## src/rtl/axi_monitor_pkg.sv

```systemverilog
// Shared types for the AXI read-recovery monitor: FSM state encoding and counter widths.
// Latency: n/a (declarations only).
// Backpressure: n/a.
package axi_monitor_pkg;

  localparam int StateW  = 3;
  localparam int EvtCntW = 16;

  // Encoding is fixed so software and state_o consumers see the same values in every build.
  typedef enum logic [StateW-1:0] {
    ST_IDLE    = 3'd0,
    ST_ISOLATE = 3'd1,
    ST_DRAIN   = 3'd2,
    ST_FLUSH   = 3'd3,
    ST_HOLD    = 3'd4
  } rec_state_e;

  // Increment that sticks at all-ones instead of wrapping.
  function automatic logic [EvtCntW-1:0] evt_sat_inc(input logic [EvtCntW-1:0] v);
    return (v == '1) ? v : v + EvtCntW'(1);
  endfunction

endpackage

```

## src/rtl/rd_outstanding_cnt.sv

```systemverilog
// Saturating up/down counter of outstanding read transactions (clamps at 0 and MaxCnt).
// Latency: count reflects inc/dec/clr one cycle after the sampling edge.
// Backpressure: none; a simultaneous inc and dec cancel out.
module rd_outstanding_cnt #(
  parameter int MaxCnt = 8,
  parameter int CntW   = $clog2(MaxCnt + 1)
) (
  input  logic            clk_i,
  input  logic            rst_i,
  input  logic            clr_i,
  input  logic            inc_i,
  input  logic            dec_i,
  output logic [CntW-1:0] cnt_o
);

  localparam logic [CntW-1:0] CntMax = CntW'(MaxCnt);

  // Clear has priority; otherwise move one step unless already at the relevant limit.
  always_ff @(posedge clk_i) begin
    if (rst_i || clr_i) begin
      cnt_o <= '0;
    end else if (inc_i && !dec_i && (cnt_o != CntMax)) begin
      cnt_o <= cnt_o + CntW'(1);
    end else if (dec_i && !inc_i && (cnt_o != '0)) begin
      cnt_o <= cnt_o - CntW'(1);
    end
  end

endmodule

```

## src/rtl/rd_recovery_ctrl.sv

```systemverilog
// Read-channel recovery sequencer: isolate AR, drain outstanding R, flush, hold; optional DRAIN via RD_RECOVERY_DRAIN_EN.
// Latency: request seen in IDLE -> ISOLATE next cycle; status outputs registered, ar_block_o/r_force_ready_o decoded from state.
// Backpressure: a stalled AR at recovery entry stays unmasked until it handshakes; DRAIN sinks R beats by forcing ready.
module rd_recovery_ctrl
  import axi_monitor_pkg::*;
#(
  parameter int MaxRdTxns   = 8,
  parameter int DrainCycles = 256,
  parameter int HoldCycles  = 4
) (
  input  logic               clk_i,
  input  logic               rst_i,
  input  logic               reset_req_i,
  input  logic               ar_valid_i,
  input  logic               ar_ready_i,
  input  logic               r_valid_i,
  input  logic               r_ready_i,
  input  logic               r_last_i,
  output logic               ar_block_o,
  output logic               r_force_ready_o,
  output logic               txn_rst_o,
  output logic               irq_o,
  output logic               busy_o,
  output logic               drain_to_o,
  output logic [EvtCntW-1:0] evt_cnt_o,
  output logic [StateW-1:0]  state_o
);

  localparam int OcW    = $clog2(MaxRdTxns + 1);
  // One timer serves both DRAIN and HOLD, so it is sized for the longer dwell.
  localparam int TmrMax = (DrainCycles > HoldCycles) ? DrainCycles : HoldCycles;
  localparam int TmrW   = $clog2(TmrMax + 1);
  localparam logic [TmrW-1:0] HoldLast = TmrW'(HoldCycles - 1);

  rec_state_e      state;
  rec_state_e      state_nxt;
  logic [TmrW-1:0] tmr;
  logic            ar_pend;
  logic [OcW-1:0]  oc;
  logic            ar_hs;
  logic            r_hs;
  logic            cnt_en;
  logic            start;

  // AR stays open while an AR that was stalled at entry is still waiting for its handshake.
  assign ar_block_o = (state != ST_IDLE) && !ar_pend;
  assign state_o    = state;
  assign ar_hs      = ar_valid_i && ar_ready_i;
  assign r_hs       = r_valid_i && (r_ready_i || r_force_ready_o) && r_last_i;
  assign start      = (state == ST_IDLE) && reset_req_i;
  // Traffic seen after the flush belongs to nobody we track, so it is not counted.
  assign cnt_en     = (state == ST_IDLE) || (state == ST_ISOLATE) || (state == ST_DRAIN);

  rd_outstanding_cnt #(
    .MaxCnt (MaxRdTxns),
    .CntW   (OcW)
  ) u_oc (
    .clk_i  (clk_i),
    .rst_i  (rst_i),
    .clr_i  (state == ST_FLUSH),
    .inc_i  (cnt_en && ar_hs),
    .dec_i  (cnt_en && r_hs),
    .cnt_o  (oc)
  );

`ifdef RD_RECOVERY_DRAIN_EN
  localparam logic [TmrW-1:0] DrainLast = TmrW'(DrainCycles - 1);
  logic drain_to_q;

  assign r_force_ready_o = (state == ST_DRAIN);
  assign drain_to_o      = drain_to_q;

  // Sticky flag: DRAIN gave up on its dwell limit with reads still outstanding.
  always_ff @(posedge clk_i) begin
    if (rst_i) begin
      drain_to_q <= 1'b0;
    end else if ((state == ST_DRAIN) && (oc != '0) && (tmr == DrainLast)) begin
      drain_to_q <= 1'b1;
    end
  end
`else
  logic unused_oc;

  assign r_force_ready_o = 1'b0;
  assign drain_to_o      = 1'b0;
  assign unused_oc       = ^oc;
`endif

  // Next-state decode; ISOLATE waits for any stalled AR to complete before moving on.
  always_comb begin
    state_nxt = state;
    case (state)
      ST_IDLE:    if (reset_req_i) state_nxt = ST_ISOLATE;
`ifdef RD_RECOVERY_DRAIN_EN
      ST_ISOLATE: if (!ar_pend) state_nxt = ST_DRAIN;
      ST_DRAIN:   if ((oc == '0) || (tmr == DrainLast)) state_nxt = ST_FLUSH;
`else
      ST_ISOLATE: if (!ar_pend) state_nxt = ST_FLUSH;
`endif
      ST_FLUSH:   state_nxt = ST_HOLD;
      ST_HOLD:    if (tmr == HoldLast) state_nxt = ST_IDLE;
      default:    state_nxt = ST_IDLE;
    endcase
  end

  // State register and dwell timer; the timer restarts from 0 on every state change.
  always_ff @(posedge clk_i) begin
    if (rst_i) begin
      state <= ST_IDLE;
      tmr   <= '0;
    end else begin
      state <= state_nxt;
      if (state_nxt != state) begin
        tmr <= '0;
      end else if ((state == ST_DRAIN) || (state == ST_HOLD)) begin
        tmr <= tmr + TmrW'(1);
      end
    end
  end

  // Remember an AR that was mid-handshake when recovery began; clear once it completes.
  always_ff @(posedge clk_i) begin
    if (rst_i) begin
      ar_pend <= 1'b0;
    end else if (start) begin
      ar_pend <= ar_valid_i && !ar_ready_i;
    end else if (ar_hs) begin
      ar_pend <= 1'b0;
    end
  end

  // Registered status: flush strobe tracks FLUSH exactly, irq and event count mark each start.
  always_ff @(posedge clk_i) begin
    if (rst_i) begin
      txn_rst_o <= 1'b0;
      irq_o     <= 1'b0;
      busy_o    <= 1'b0;
      evt_cnt_o <= '0;
    end else begin
      txn_rst_o <= (state_nxt == ST_FLUSH);
      irq_o     <= start;
      busy_o    <= (state_nxt != ST_IDLE);
      if (start) begin
        evt_cnt_o <= evt_sat_inc(evt_cnt_o);
      end
    end
  end

endmodule

```

## config.mk

```make
export PLATFORM = asap7
export DESIGN_NAME = rd_recovery_ctrl
export DESIGN_NICKNAME = d
export VERILOG_FILES = /design/src/rtl/axi_monitor_pkg.sv /design/src/rtl/rd_outstanding_cnt.sv /design/src/rtl/rd_recovery_ctrl.sv
export SDC_FILE = /design/constraint.sdc
export NUM_CORES = 1
export LEC_CHECK = 0
export ABC_AREA = 1
export ABC_CLOCK_PERIOD_IN_PS = 310
export BUFFER_PORTS_ARGS = -buffer_cell BUFx4_ASAP7_75t_R
export CORE_MARGIN = 3
export CORE_UTILIZATION = 50
export CORNER = TC
export CTS_BUF_LIST = BUFx8_ASAP7_75t_R
export DETAILED_ROUTE_END_ITERATION = 10
export PLACE_DENSITY = 0.73
export RECOVER_POWER = 25
export SLEW_MARGIN = 0
export SYNTH_ARGS = -nofsm -noshare
export SYNTH_HDL_FRONTEND = slang
export SYNTH_SLANG_ARGS = --single-unit
```

## constraint.sdc

```tcl
# times in ps, capacitances in fF
create_clock -name clk_i -period 310 [get_ports clk_i]
set_clock_uncertainty 10 [all_clocks]
set_input_delay 15.5 -clock clk_i [delete_from_list [all_inputs] [get_ports clk_i]]
set_output_delay 15.5 -clock clk_i [all_outputs]
set_load 2 [all_outputs]
```

==> results.md, run 1 <==
* Final hold violation count at 0
* Category of the most critical setup path: reg2reg
* Count of final setup violators at 0
* Setup Total Neg Slack at 0 ps
* Number of design-rule violations left by the first detailed-router iteration at 35
* Width of the chip at 13.3 um
* M3 WL post-DR at 204 um
* Number of different library cells in the post-synthesis netlist at 28
* Yosys warning count at 1
* Class of the worst hold path: in2reg
* Clk Tree Root Cell: BUFx8_ASAP7_75t_R
* Synthesized flop and latch total at 31
* Register area at 9.04 um^2
* Clk slew on worst S/H paths at 14 ps
* Largest fanout on the critical path at 7
* NumNets Final at 260
* TritonCTS clock tree: built
* Number of cells produced by synthesis at 216
* DR vias/cell at 5.61
* First-pass GRT wire length at 765 um
* Ratio of total power to cell area at 9410 nW/um^2
* Die area at 177 um^2
* FMAX at 3450 MHz
* Arrival time worst endpoint at 315 ps
* Reg-to-reg endpoint: evt_cnt_o[10]
* Leading cell types in the layout, fill and taps excluded: 33 x INVx1_ASAP7_75t_R, 32 x NAND2x1_ASAP7_75t_R, 31 x DFFHQNx1_ASAP7_75t_R, 29 x NOR2x1_ASAP7_75t_R, 27 x BUFx4_ASAP7_75t_R
* Post-Synthesis Cell Area at 26.7 um^2
* M2 Routed Length at 193 um
* Worst-case register-to-register setup slack at 20 ps
* Core Footprint at 50.8 um^2
* Setup repair after global routing missed its margin: false
* Synthesis-to-finish area growth at 20.7%
* Post-route clock period utilization at 0.934
* Startpoint of the lowest-slack register-to-register path: evt_cnt_o[1]
* Number of pins exceeding their max-slew limit in the final report at 0
* Total Wirelength at 463 um
* Number of hold buffers added after cts at 2
* Post-detailed-placement cell area at 30.9 um^2
* Number of buffers inserted during clock tree synthesis at 5
* Remaining antenna violation count after routing at 0
* Initial Util at 0.525
* Global route overflow at 0
* R2R cell count at 8
* All-layer global routing usage at 0.0333
* Post-detailed-route DRC marker count at 0
* Filler instances at 295
* Tot Pwr at 0.000303 W
* Number of vias in the routed layout at 1711
* Worst slew pin tran at 111 ps
* Max-cap violation count at 0
* Insertion delay of the later-clocked pin in the worst-skew pair at 47 ps
* Most frequent standard cell in the layout excluding fill and tap cells: INVx1_ASAP7_75t_R
* Count of buffers inserted at the top-level ports at 27
* Start point of the critical path: evt_cnt_o[1]
* Iteration count of the initial detailed-routing pass at 2
* Result of the run: finished, final reports clean
* Sink count of the clock tree at 31
* Resized cells post-CTS at 0
* Leakage power summed over all cells at 29.4 nW
* DP HPWL at 364 um
* Number of global-route vias before repair at 1641
* Worst setup SP type: flop
* Wire per inst at 1.52 um
* Syn_area_per_cell at 0.123 um^2
* Capture point of the worst path: evt_cnt_o[10]
* Largest buffer count on any clock path at 2
* Proportion of synthesized chip area in sequential cells at 0.339
* CP required at 335 ps
* Final min period at 290 ps
* Ant diodes at 0
* Y dimension of the die at 13.3 um
* Post-route cell area at 32.2 um^2
* Weighted congestion at the end of routability-driven global placement at 0.534
* CTS H-tree lvls at 2
* Maximum number of pins on one net before global-route repair at 16
* Worst slew margin relative to its limit at 0.652
* Io pins at 33
* Area taken by multi-input logic gates at 15.2 um^2
* Length of routed M4 wiring at 48 um
* FP Rows at 26
* Type of destination of the critical path: flop
* Fraction of final layout cells sized beyond drive strength 1 at 0.292
* Max VDD drop at 0.00286 V
* Number of setup buffers added after CTS at 0
-- through the flow --
stage	setup slack [ps]	std cells	hold WS [ps]	utilization
2_1_floorplan	23.8	217	24.9	-
3_3_place_gp	16.9	295	35.3	0.609
3_5_place_dp	15.5	295	35.1	0.609
4_1_cts	19.4	305	0.832	0.635
5_1_grt	7.08	305	0.379	0.633
6_report	20.4	305	0.195	0.633
-- layer usage --
layer | up-vias | track usage | part of all wire
M1 | 740 | - | -
M2 | 890 | 0.0723 | 0.42
M3 | 60 | 0.0590 | 0.44
M4 | 21 | 0.0213 | 0.10
M5 | 0 | 0.0106 | 0.037
M6 | 0 | 0 | 0
M7 | - | 0 | 0
-- kinds of logic after synthesis --
kind of cell / synth area share
DFF: 0.339
other: 0.00164
AOI/OAI and AO/OA: 0.190
xor gates and xnor gates: 0.0481
buffers and inverters: 0.0886
and+or+nand+nor: 0.333
-- synth_stat cells, drive strengths merged --
cell,instances,share of area
AO32,1,0.0044
OA211,1,0.0044
NOR3,5,0.030
DFFHQN,31,0.34
TIELO,1,0.0016
INV,35,0.061
AOI211,1,0.0066
XNOR2,1,0.0060
AOI22,1,0.0055
AND4,4,0.015
OAI21,15,0.066
OA21,3,0.011
AO31,1,0.0087
AO21,4,0.013
NAND2,33,0.11
NOR2,32,0.11
AOI21,16,0.070
AND3,2,0.0066
OR3,1,0.0033
NAND3,3,0.023
XOR2,7,0.042
BUF,8,0.027
AND2,10,0.033
-- sequential cells by signal, indices dropped and copies added (netlist names) --
signal     count
tmr            9
busy_o         1
ar_pend        1
irq_o          1
txn_rst_o      1
state_o        2
evt_cnt_o     16
-- power breakdown --
group	switching [W]	internal, W
Clock	0.0000447	0.0000676
Sequential	0.00000453	0.000127
Combinational	0.0000340	0.0000251
Total	0.0000833	0.000219
-- worst min path at each step --
stage	startpoint	endpoint	slack (ps)	cells past startpoint
after floorplan	ar_valid_i	ar_pend	25	1
after global placement	rst_i	evt_cnt_o[5]	35	2
after detailed placement	rst_i	evt_cnt_o[5]	35	2
after CTS	rst_i	evt_cnt_o[5]	0.8	3
after global routing	rst_i	evt_cnt_o[5]	0.4	3
final	rst_i	evt_cnt_o[5]	0.2	3
-- layout make-up --
type	count	share of cell area
tie cells	2	0.00272
repair buffers	36	0.111
well taps	52	0.0471
multi-input cells	141	0.473
clock inverters	2	0.00408
inverters	35	0.0485
clock buffers	6	0.0326
flip-flops and latches	31	0.281
-- critical path, cell delays in order, from the launching register on --
cell,delay (ps)
DFFHQNx1_ASAP7_75t_R,72
NOR2x2_ASAP7_75t_R,23
NAND2x2_ASAP7_75t_R,23
NOR2x2_ASAP7_75t_R,26
NAND3x2_ASAP7_75t_R,31
OAI21x1_ASAP7_75t_R,29
INVx2_ASAP7_75t_R,31
AOI21x1_ASAP7_75t_R,19
NOR2x2_ASAP7_75t_R,12
No activity file was read; power rests on OpenSTA's default activity.
==> inputs of run 2 (changes only) <==
RECOVER_POWER = 100   (was 25)
==> run 2 against run 1 <==
Via count unchanged; total power fell by 0.15%; highest routed layer unchanged; cell count unchanged; critical endpoint unchanged; utilization shrank 0.086 points; routed wire length stayed put; sequential power about the same; die area unchanged; critical path type unchanged; global-route usage stayed put.
==> results.md, run 2 (synthesis results as in run 1) <==
* Result of the run: finished, final reports clean
* Ratio of total power to cell area at 9410 nW/um^2 (about the same)
* DP HPWL at 364 um (unchanged)
* FMAX at 3450 MHz (about the same)
* NumNets Final at 260 (unchanged)
* Fraction of final layout cells sized beyond drive strength 1 at 0.292 (unchanged)
* Clock Power Share at 0.371 (about the same)
* Clk Tree Root Cell: BUFx8_ASAP7_75t_R
* Arrival time worst endpoint at 315 ps (about the same)
* Post-Place Setup Slack at 15.5 ps (unchanged)
* Class of the worst hold path: in2reg
* M2 Routed Length at 193 um (unchanged)
* Post-detailed-placement cell area at 30.9 um^2 (unchanged)
* Net Sw Frac at 0.275 (+0.000288)
* DR vias/cell at 5.61 (unchanged)
* Worst slew margin relative to its limit at 0.652 (unchanged)
* Wire per inst at 1.52 um (unchanged)
* Flop pwr share at 0.434 (about the same)
* Number of buffers inserted during clock tree synthesis at 5 (unchanged)
* Setup repair after global routing missed its margin: false
* Worst slew pin tran at 111 ps (unchanged)
* Type of destination of the critical path: flop
* Final hold violation count at 0 (unchanged)
* Largest buffer count on any clock path at 2 (unchanged)
* Ant diodes at 0 (unchanged)
* First-pass GRT wire length at 765 um (unchanged)
* Worst setup SP type: flop
* Initial Util at 0.525 (unchanged)
* Number of design-rule violations left by the first detailed-router iteration at 35 (unchanged)
* Power share of the combinational group at 0.194 (about the same)
* Filler instances at 297 (+0.68%)
* Post-route cell area at 32.1 um^2 (-0.14%)
* Die area at 177 um^2 (unchanged)
* All-layer global routing usage at 0.0333 (unchanged)
* Final min period at 290 ps (+0.000900 ps)
* Max-cap violation count at 0 (unchanged)
* Internal cell power at 0.000219 W (-0.19%)
* Final core area utilization at 0.633 (-0.000861)
* Most frequent standard cell in the layout excluding fill and tap cells: INVx1_ASAP7_75t_R
* Weighted congestion at the end of routability-driven global placement at 0.534 (unchanged)
* Largest fanout on the critical path at 7 (unchanged)
* Post-detailed-route DRC marker count at 0 (unchanged)
* Category of the most critical setup path: reg2reg
* Max VDD drop at 0.00286 V (about the same)
* Number of global-route vias before repair at 1641 (unchanged)
* Maximum number of pins on one net before global-route repair at 16 (unchanged)
* Iteration count of the initial detailed-routing pass at 2 (unchanged)
* TritonCTS clock tree: built
* Total Wirelength at 463 um (unchanged)
* Largest register FFs at 16 (unchanged)
* Leakage power summed over all cells at 29.2 nW (-0.58%)
* Core Footprint at 50.8 um^2 (unchanged)
* Length of routed M4 wiring at 48 um (unchanged)
* CTS H-tree lvls at 2 (unchanged)
* Number of setup buffers added after CTS at 0 (unchanged)
* Count of buffers inserted at the top-level ports at 27 (unchanged)
* Number of vias in the routed layout at 1711 (unchanged)
* Clk slew on worst S/H paths at 14 ps (about the same)
* Width of the chip at 13.3 um (unchanged)
* Number of pins exceeding their max-slew limit in the final report at 0 (unchanged)
* CP required at 335 ps (about the same)
* FP Rows at 26 (unchanged)
* Global route overflow at 0 (unchanged)
* Net switching power at 0.0000833 W (about the same)
* Io pins at 33 (unchanged)
* Placed cell count at 295 (unchanged)
* Setup Total Neg Slack at 0 ps (unchanged)
* Count of final setup violators at 0 (unchanged)
* Insertion delay of the later-clocked pin in the worst-skew pair at 47 ps (about the same)
* Leading cell types in the layout, fill and taps excluded: 33 x INVx1_ASAP7_75t_R, 32 x NAND2x1_ASAP7_75t_R, 31 x DFFHQNx1_ASAP7_75t_R, 29 x NOR2x1_ASAP7_75t_R, 27 x BUFx4_ASAP7_75t_R
* M3 WL post-DR at 204 um (unchanged)
* Synthesis-to-finish area growth at 20.5%
* Non-filler cells, final at 305 (unchanged)
* Y dimension of the die at 13.3 um (unchanged)
* Remaining antenna violation count after routing at 0 (unchanged)
* Register bank with the most flops: evt_cnt_o
* Least setup slack across all paths after layout at 20.4 ps (-0.000900 ps)
* Sink count of the clock tree at 31 (unchanged)
* Post-route clock period utilization at 0.934 (about the same)
run 2: power groups by stage:
stage	Sequential, W	Combinational [W]	Clock [W]
floorplan	0.000136	0.0000414	0
global placement	0.000135	0.0000598	0
detailed placement	0.000135	0.0000598	0
CTS	0.000132	0.0000605	0.000113
global route	0.000132	0.0000624	0.000118
finish	0.000131	0.0000587	0.000112
run 2: worst paths after layout:
path / slack (ps) / start / to / depth (start not counted)
max reg2reg: 20 / evt_cnt_o[1] / evt_cnt_o[10] / 8
min: 0.2 / rst_i / evt_cnt_o[5] / 3
max: 20 / evt_cnt_o[1] / evt_cnt_o[10] / 8
min reg2reg: 43 / evt_cnt_o[9] / evt_cnt_o[9] / 1
run 2: through the flow:
step | hold slack [ps] | total power (W)
finish | 0.194 | 0.000302
global route | 0.379 | 0.000312
CTS | 0.832 | 0.000306
floorplan | 24.9 | 0.000177
detailed placement | 35.1 | 0.000195
global placement | 35.3 | 0.000195
run 2: repair_timing:
item | CTS | global route
gates resized for setup | 0 | 0
endpoints found under the hold margin | 6 | 0
hold buffers | 2 | 0
setup endpoints to repair | 0 | 0
run 2: final cells by class:
| class | count | area (um^2) | share of cell area |
|---|---|---|---|
| multi-input combinational | 141 | 15.2 | 0.474 |
| clock inverter | 2 | 0.131 | 0.00408 |
| tie | 2 | 0.0875 | 0.00272 |
| timing repair buffer | 36 | 3.53 | 0.110 |
| tap | 52 | 1.52 | 0.0472 |
| inverter | 35 | 1.56 | 0.0485 |
| clock buffer | 6 | 1.05 | 0.0327 |
| sequential | 31 | 9.04 | 0.281 |
run 2: worst max-delay path, cell delays in order, from the launching register on:
cell	delay, ps
DFFHQNx1_ASAP7_75t_R	72
NOR2x2_ASAP7_75t_R	23
NAND2x2_ASAP7_75t_R	23
NOR2x2_ASAP7_75t_R	26
NAND3x2_ASAP7_75t_R	31
OAI21x1_ASAP7_75t_R	29
INVx2_ASAP7_75t_R	31
AOI21x1_ASAP7_75t_R	19
NOR2x2_ASAP7_75t_R	12
run 2: routing by layer:
metal,global-route usage,part of all wire,vias to the layer above
M4,0.0213,0.10,21
M6,0,0,0
M5,0.0106,0.037,0
M7,0,0,-
M2,0.0723,0.42,890
M3,0.0590,0.44,60
M1,-,-,740
==> inputs of run 3 (changes only) <==
MAX_ROUTING_LAYER = M5   (was not set)
==> run 3 against run 2 <==
Cell count unchanged; first-iteration DRC count down 43%; largest cell class unchanged; cell area unchanged; critical path depth unchanged; die area unchanged; non-clock buffer count unchanged; utilization unchanged; combinational power barely moved; total power down 0.14%; global-route usage is 1.1 points higher; routed wire length shrank 0.86%; critical path type unchanged; fmax down 0.58%.
==> results.md, run 3 (synthesis results as in run 1) <==
* Setup repair after global routing missed its margin: false
* Core Footprint at 50.8 um^2 (unchanged)
* Clk Tree Root Cell: BUFx8_ASAP7_75t_R
* Worst-case register-to-register setup slack at 19 ps (-2 ps)
* Clk slew on worst S/H paths at 14 ps (about the same)
* M2 Routed Length at 197 um (+2.1%)
* Max-cap violation count at 0 (unchanged)
* Final hold violation count at 0 (unchanged)
* FMAX at 3430 MHz (-0.58%)
* Count of final setup violators at 0 (unchanged)
* Number of global-route vias before repair at 1639 (-0.12%)
* Category of the most critical setup path: reg2reg
* Power share of the combinational group at 0.195 (about the same)
* Arrival time worst endpoint at 317 ps (+2 ps)
* Number of pins exceeding their max-slew limit in the final report at 0 (unchanged)
* Startpoint of the lowest-slack register-to-register path: evt_cnt_o[1]
* Number of buffers inserted during clock tree synthesis at 5 (unchanged)
* R2R cell count at 8 (unchanged)
* Largest register FFs at 16 (unchanged)
* Number of vias in the routed layout at 1689 (-1.3%)
* Most frequent standard cell in the layout excluding fill and tap cells: INVx1_ASAP7_75t_R
* Register bank with the most flops: evt_cnt_o
* Maximum number of pins on one net before global-route repair at 16 (unchanged)
* Capture point of the worst path: evt_cnt_o[10]
* Length of routed M4 wiring at 41 um (-15%)
* M3 WL post-DR at 206 um (+0.98%)
* Net Sw Frac at 0.274 (-0.000963)
* Ant diodes at 0 (unchanged)
* Type of destination of the critical path: flop
* Clock Power Share at 0.370 (about the same)
* FP Rows at 26 (unchanged)
* Initial Util at 0.525 (unchanged)
* Total Wirelength at 459 um (-0.86%)
* Leading cell types in the layout, fill and taps excluded: 33 x INVx1_ASAP7_75t_R, 32 x NAND2x1_ASAP7_75t_R, 31 x DFFHQNx1_ASAP7_75t_R, 29 x NOR2x1_ASAP7_75t_R, 27 x BUFx4_ASAP7_75t_R
* Width of the chip at 13.3 um (unchanged)
* Y dimension of the die at 13.3 um (unchanged)
* Insertion delay of the later-clocked pin in the worst-skew pair at 47 ps (about the same)
* Ratio of total power to cell area at 9400 nW/um^2 (-0.14%)
* Count of buffers inserted at the top-level ports at 27 (unchanged)
* Synthesis-to-finish area growth at 20.5% (unchanged)
* Number of design-rule violations left by the first detailed-router iteration at 20 (-43%)
* TritonCTS clock tree: built
* Worst slew pin tran at 108 ps (-2.96 ps)
* Largest buffer count on any clock path at 2 (unchanged)
* Global route overflow at 0 (unchanged)
* Post-detailed-route DRC marker count at 0 (unchanged)
* Result of the run: finished, final reports clean
* Worst setup SP type: flop
* Leakage power summed over all cells at 29.2 nW (unchanged)
* Internal cell power at 0.000219 W (about the same)
* DR vias/cell at 5.54 (-1.3%)
* Reg-to-reg endpoint: evt_cnt_o[10]
* Weighted congestion at the end of routability-driven global placement at 0.576 (+7.9%)
* CTS H-tree lvls at 2 (unchanged)
* Die area at 177 um^2 (unchanged)
* Class of the worst hold path: in2reg
* Worst slew margin relative to its limit at 0.661 (+0.00925)
* Iteration count of the initial detailed-routing pass at 4 (+2)
* Post-route clock period utilization at 0.940 (+0.00548)
* Flop pwr share at 0.435 (about the same)
* Least setup slack across all paths after layout at 18.7 ps (-1.70 ps)
* Largest fanout on the critical path at 7 (unchanged)
* Tot Pwr at 0.000302 W (-0.14%)
* Fraction of final layout cells sized beyond drive strength 1 at 0.292 (unchanged)
* Wire per inst at 1.50 um (-0.86%)
* Remaining antenna violation count after routing at 0 (unchanged)
* Final min period at 291 ps (+1.70 ps)
* Max VDD drop at 0.00229 V (-20%)
* Resized cells post-CTS at 0 (unchanged)
* Net switching power at 0.0000828 W (-0.49%)
* All-layer global routing usage at 0.0441 (+0.0108)
* First-pass GRT wire length at 775 um (+1.3%)
* Start point of the critical path: evt_cnt_o[1]
* Sink count of the clock tree at 31 (unchanged)
* Io pins at 33 (unchanged)
* Setup Total Neg Slack at 0 ps (unchanged)
* Filler instances at 290 (-2.4%)
* DP HPWL at 370 um (+1.5%)
* NumNets Final at 260 (unchanged)
* Post-Place Setup Slack at 15.1 ps (-0.395 ps)
* CP required at 335 ps (about the same)
## run 3: cell type report
class                      count  area [um^2]  area share
multi-input combinational    141         15.2       0.474
clock buffer                   6         1.05      0.0327
clock inverter                 2        0.131     0.00408
timing repair buffer          36         3.53       0.110
inverter                      35         1.56      0.0485
sequential                    31         9.04       0.281
tie                            2       0.0875     0.00272
tap                           52         1.52      0.0472
## run 3: metrics by stage
step	area, um^2	cells	hold WS, ps	util
global route	32.1	305	1.11	0.633
floorplan	26.7	217	24.9	-
finish	32.1	305	0.677	0.633
CTS	32.3	305	0.770	0.635
detailed placement	30.9	295	35.4	0.609
global placement	30.9	295	35.3	0.609
## run 3: timing repair
action / in CTS / in global routing
hold endpoints to repair: 6 / 0
hold buffers: 2 / 0
setup buffers: 0 / 0
setup endpoints to repair: 0 / 0
## run 3: power groups by stage
stage	clock (W)	combinational (W)	sequential, W
floorplan	0	0.0000414	0.000136
global placement	0	0.0000598	0.000135
detailed placement	0	0.0000597	0.000135
CTS	0.000114	0.0000604	0.000132
global route	0.000118	0.0000627	0.000132
finish	0.000112	0.0000587	0.000131
## run 3: worst min path at each step
stage / slack (ps) / start / to / cells past startpoint
3_3_place_gp: 35 / rst_i / evt_cnt_o[5] / 2
6_report: 0.7 / rst_i / evt_cnt_o[5] / 3
3_5_place_dp: 35 / rst_i / evt_cnt_o[5] / 2
4_1_cts: 0.8 / rst_i / evt_cnt_o[5] / 3
2_1_floorplan: 25 / ar_valid_i / ar_pend / 1
5_1_grt: 1 / rst_i / evt_cnt_o[3] / 3
## run 3: worst max-delay path: stages, from the launching register on
cell and delay (ps):
DFFHQNx1_ASAP7_75t_R 73, NOR2x2_ASAP7_75t_R 23, NAND2x2_ASAP7_75t_R 23, NOR2x2_ASAP7_75t_R 26, NAND3x2_ASAP7_75t_R 32, OAI21x1_ASAP7_75t_R 29, INVx2_ASAP7_75t_R 30, AOI21x1_ASAP7_75t_R 18
NOR2x2_ASAP7_75t_R 12
## run 3: layer usage
layer	share of wire	global-route usage
M2	0.43	0.0744
M3	0.45	0.0600
M4	0.089	0.0188
M5	0.028	0.0131
M6	0	-
M7	0	-
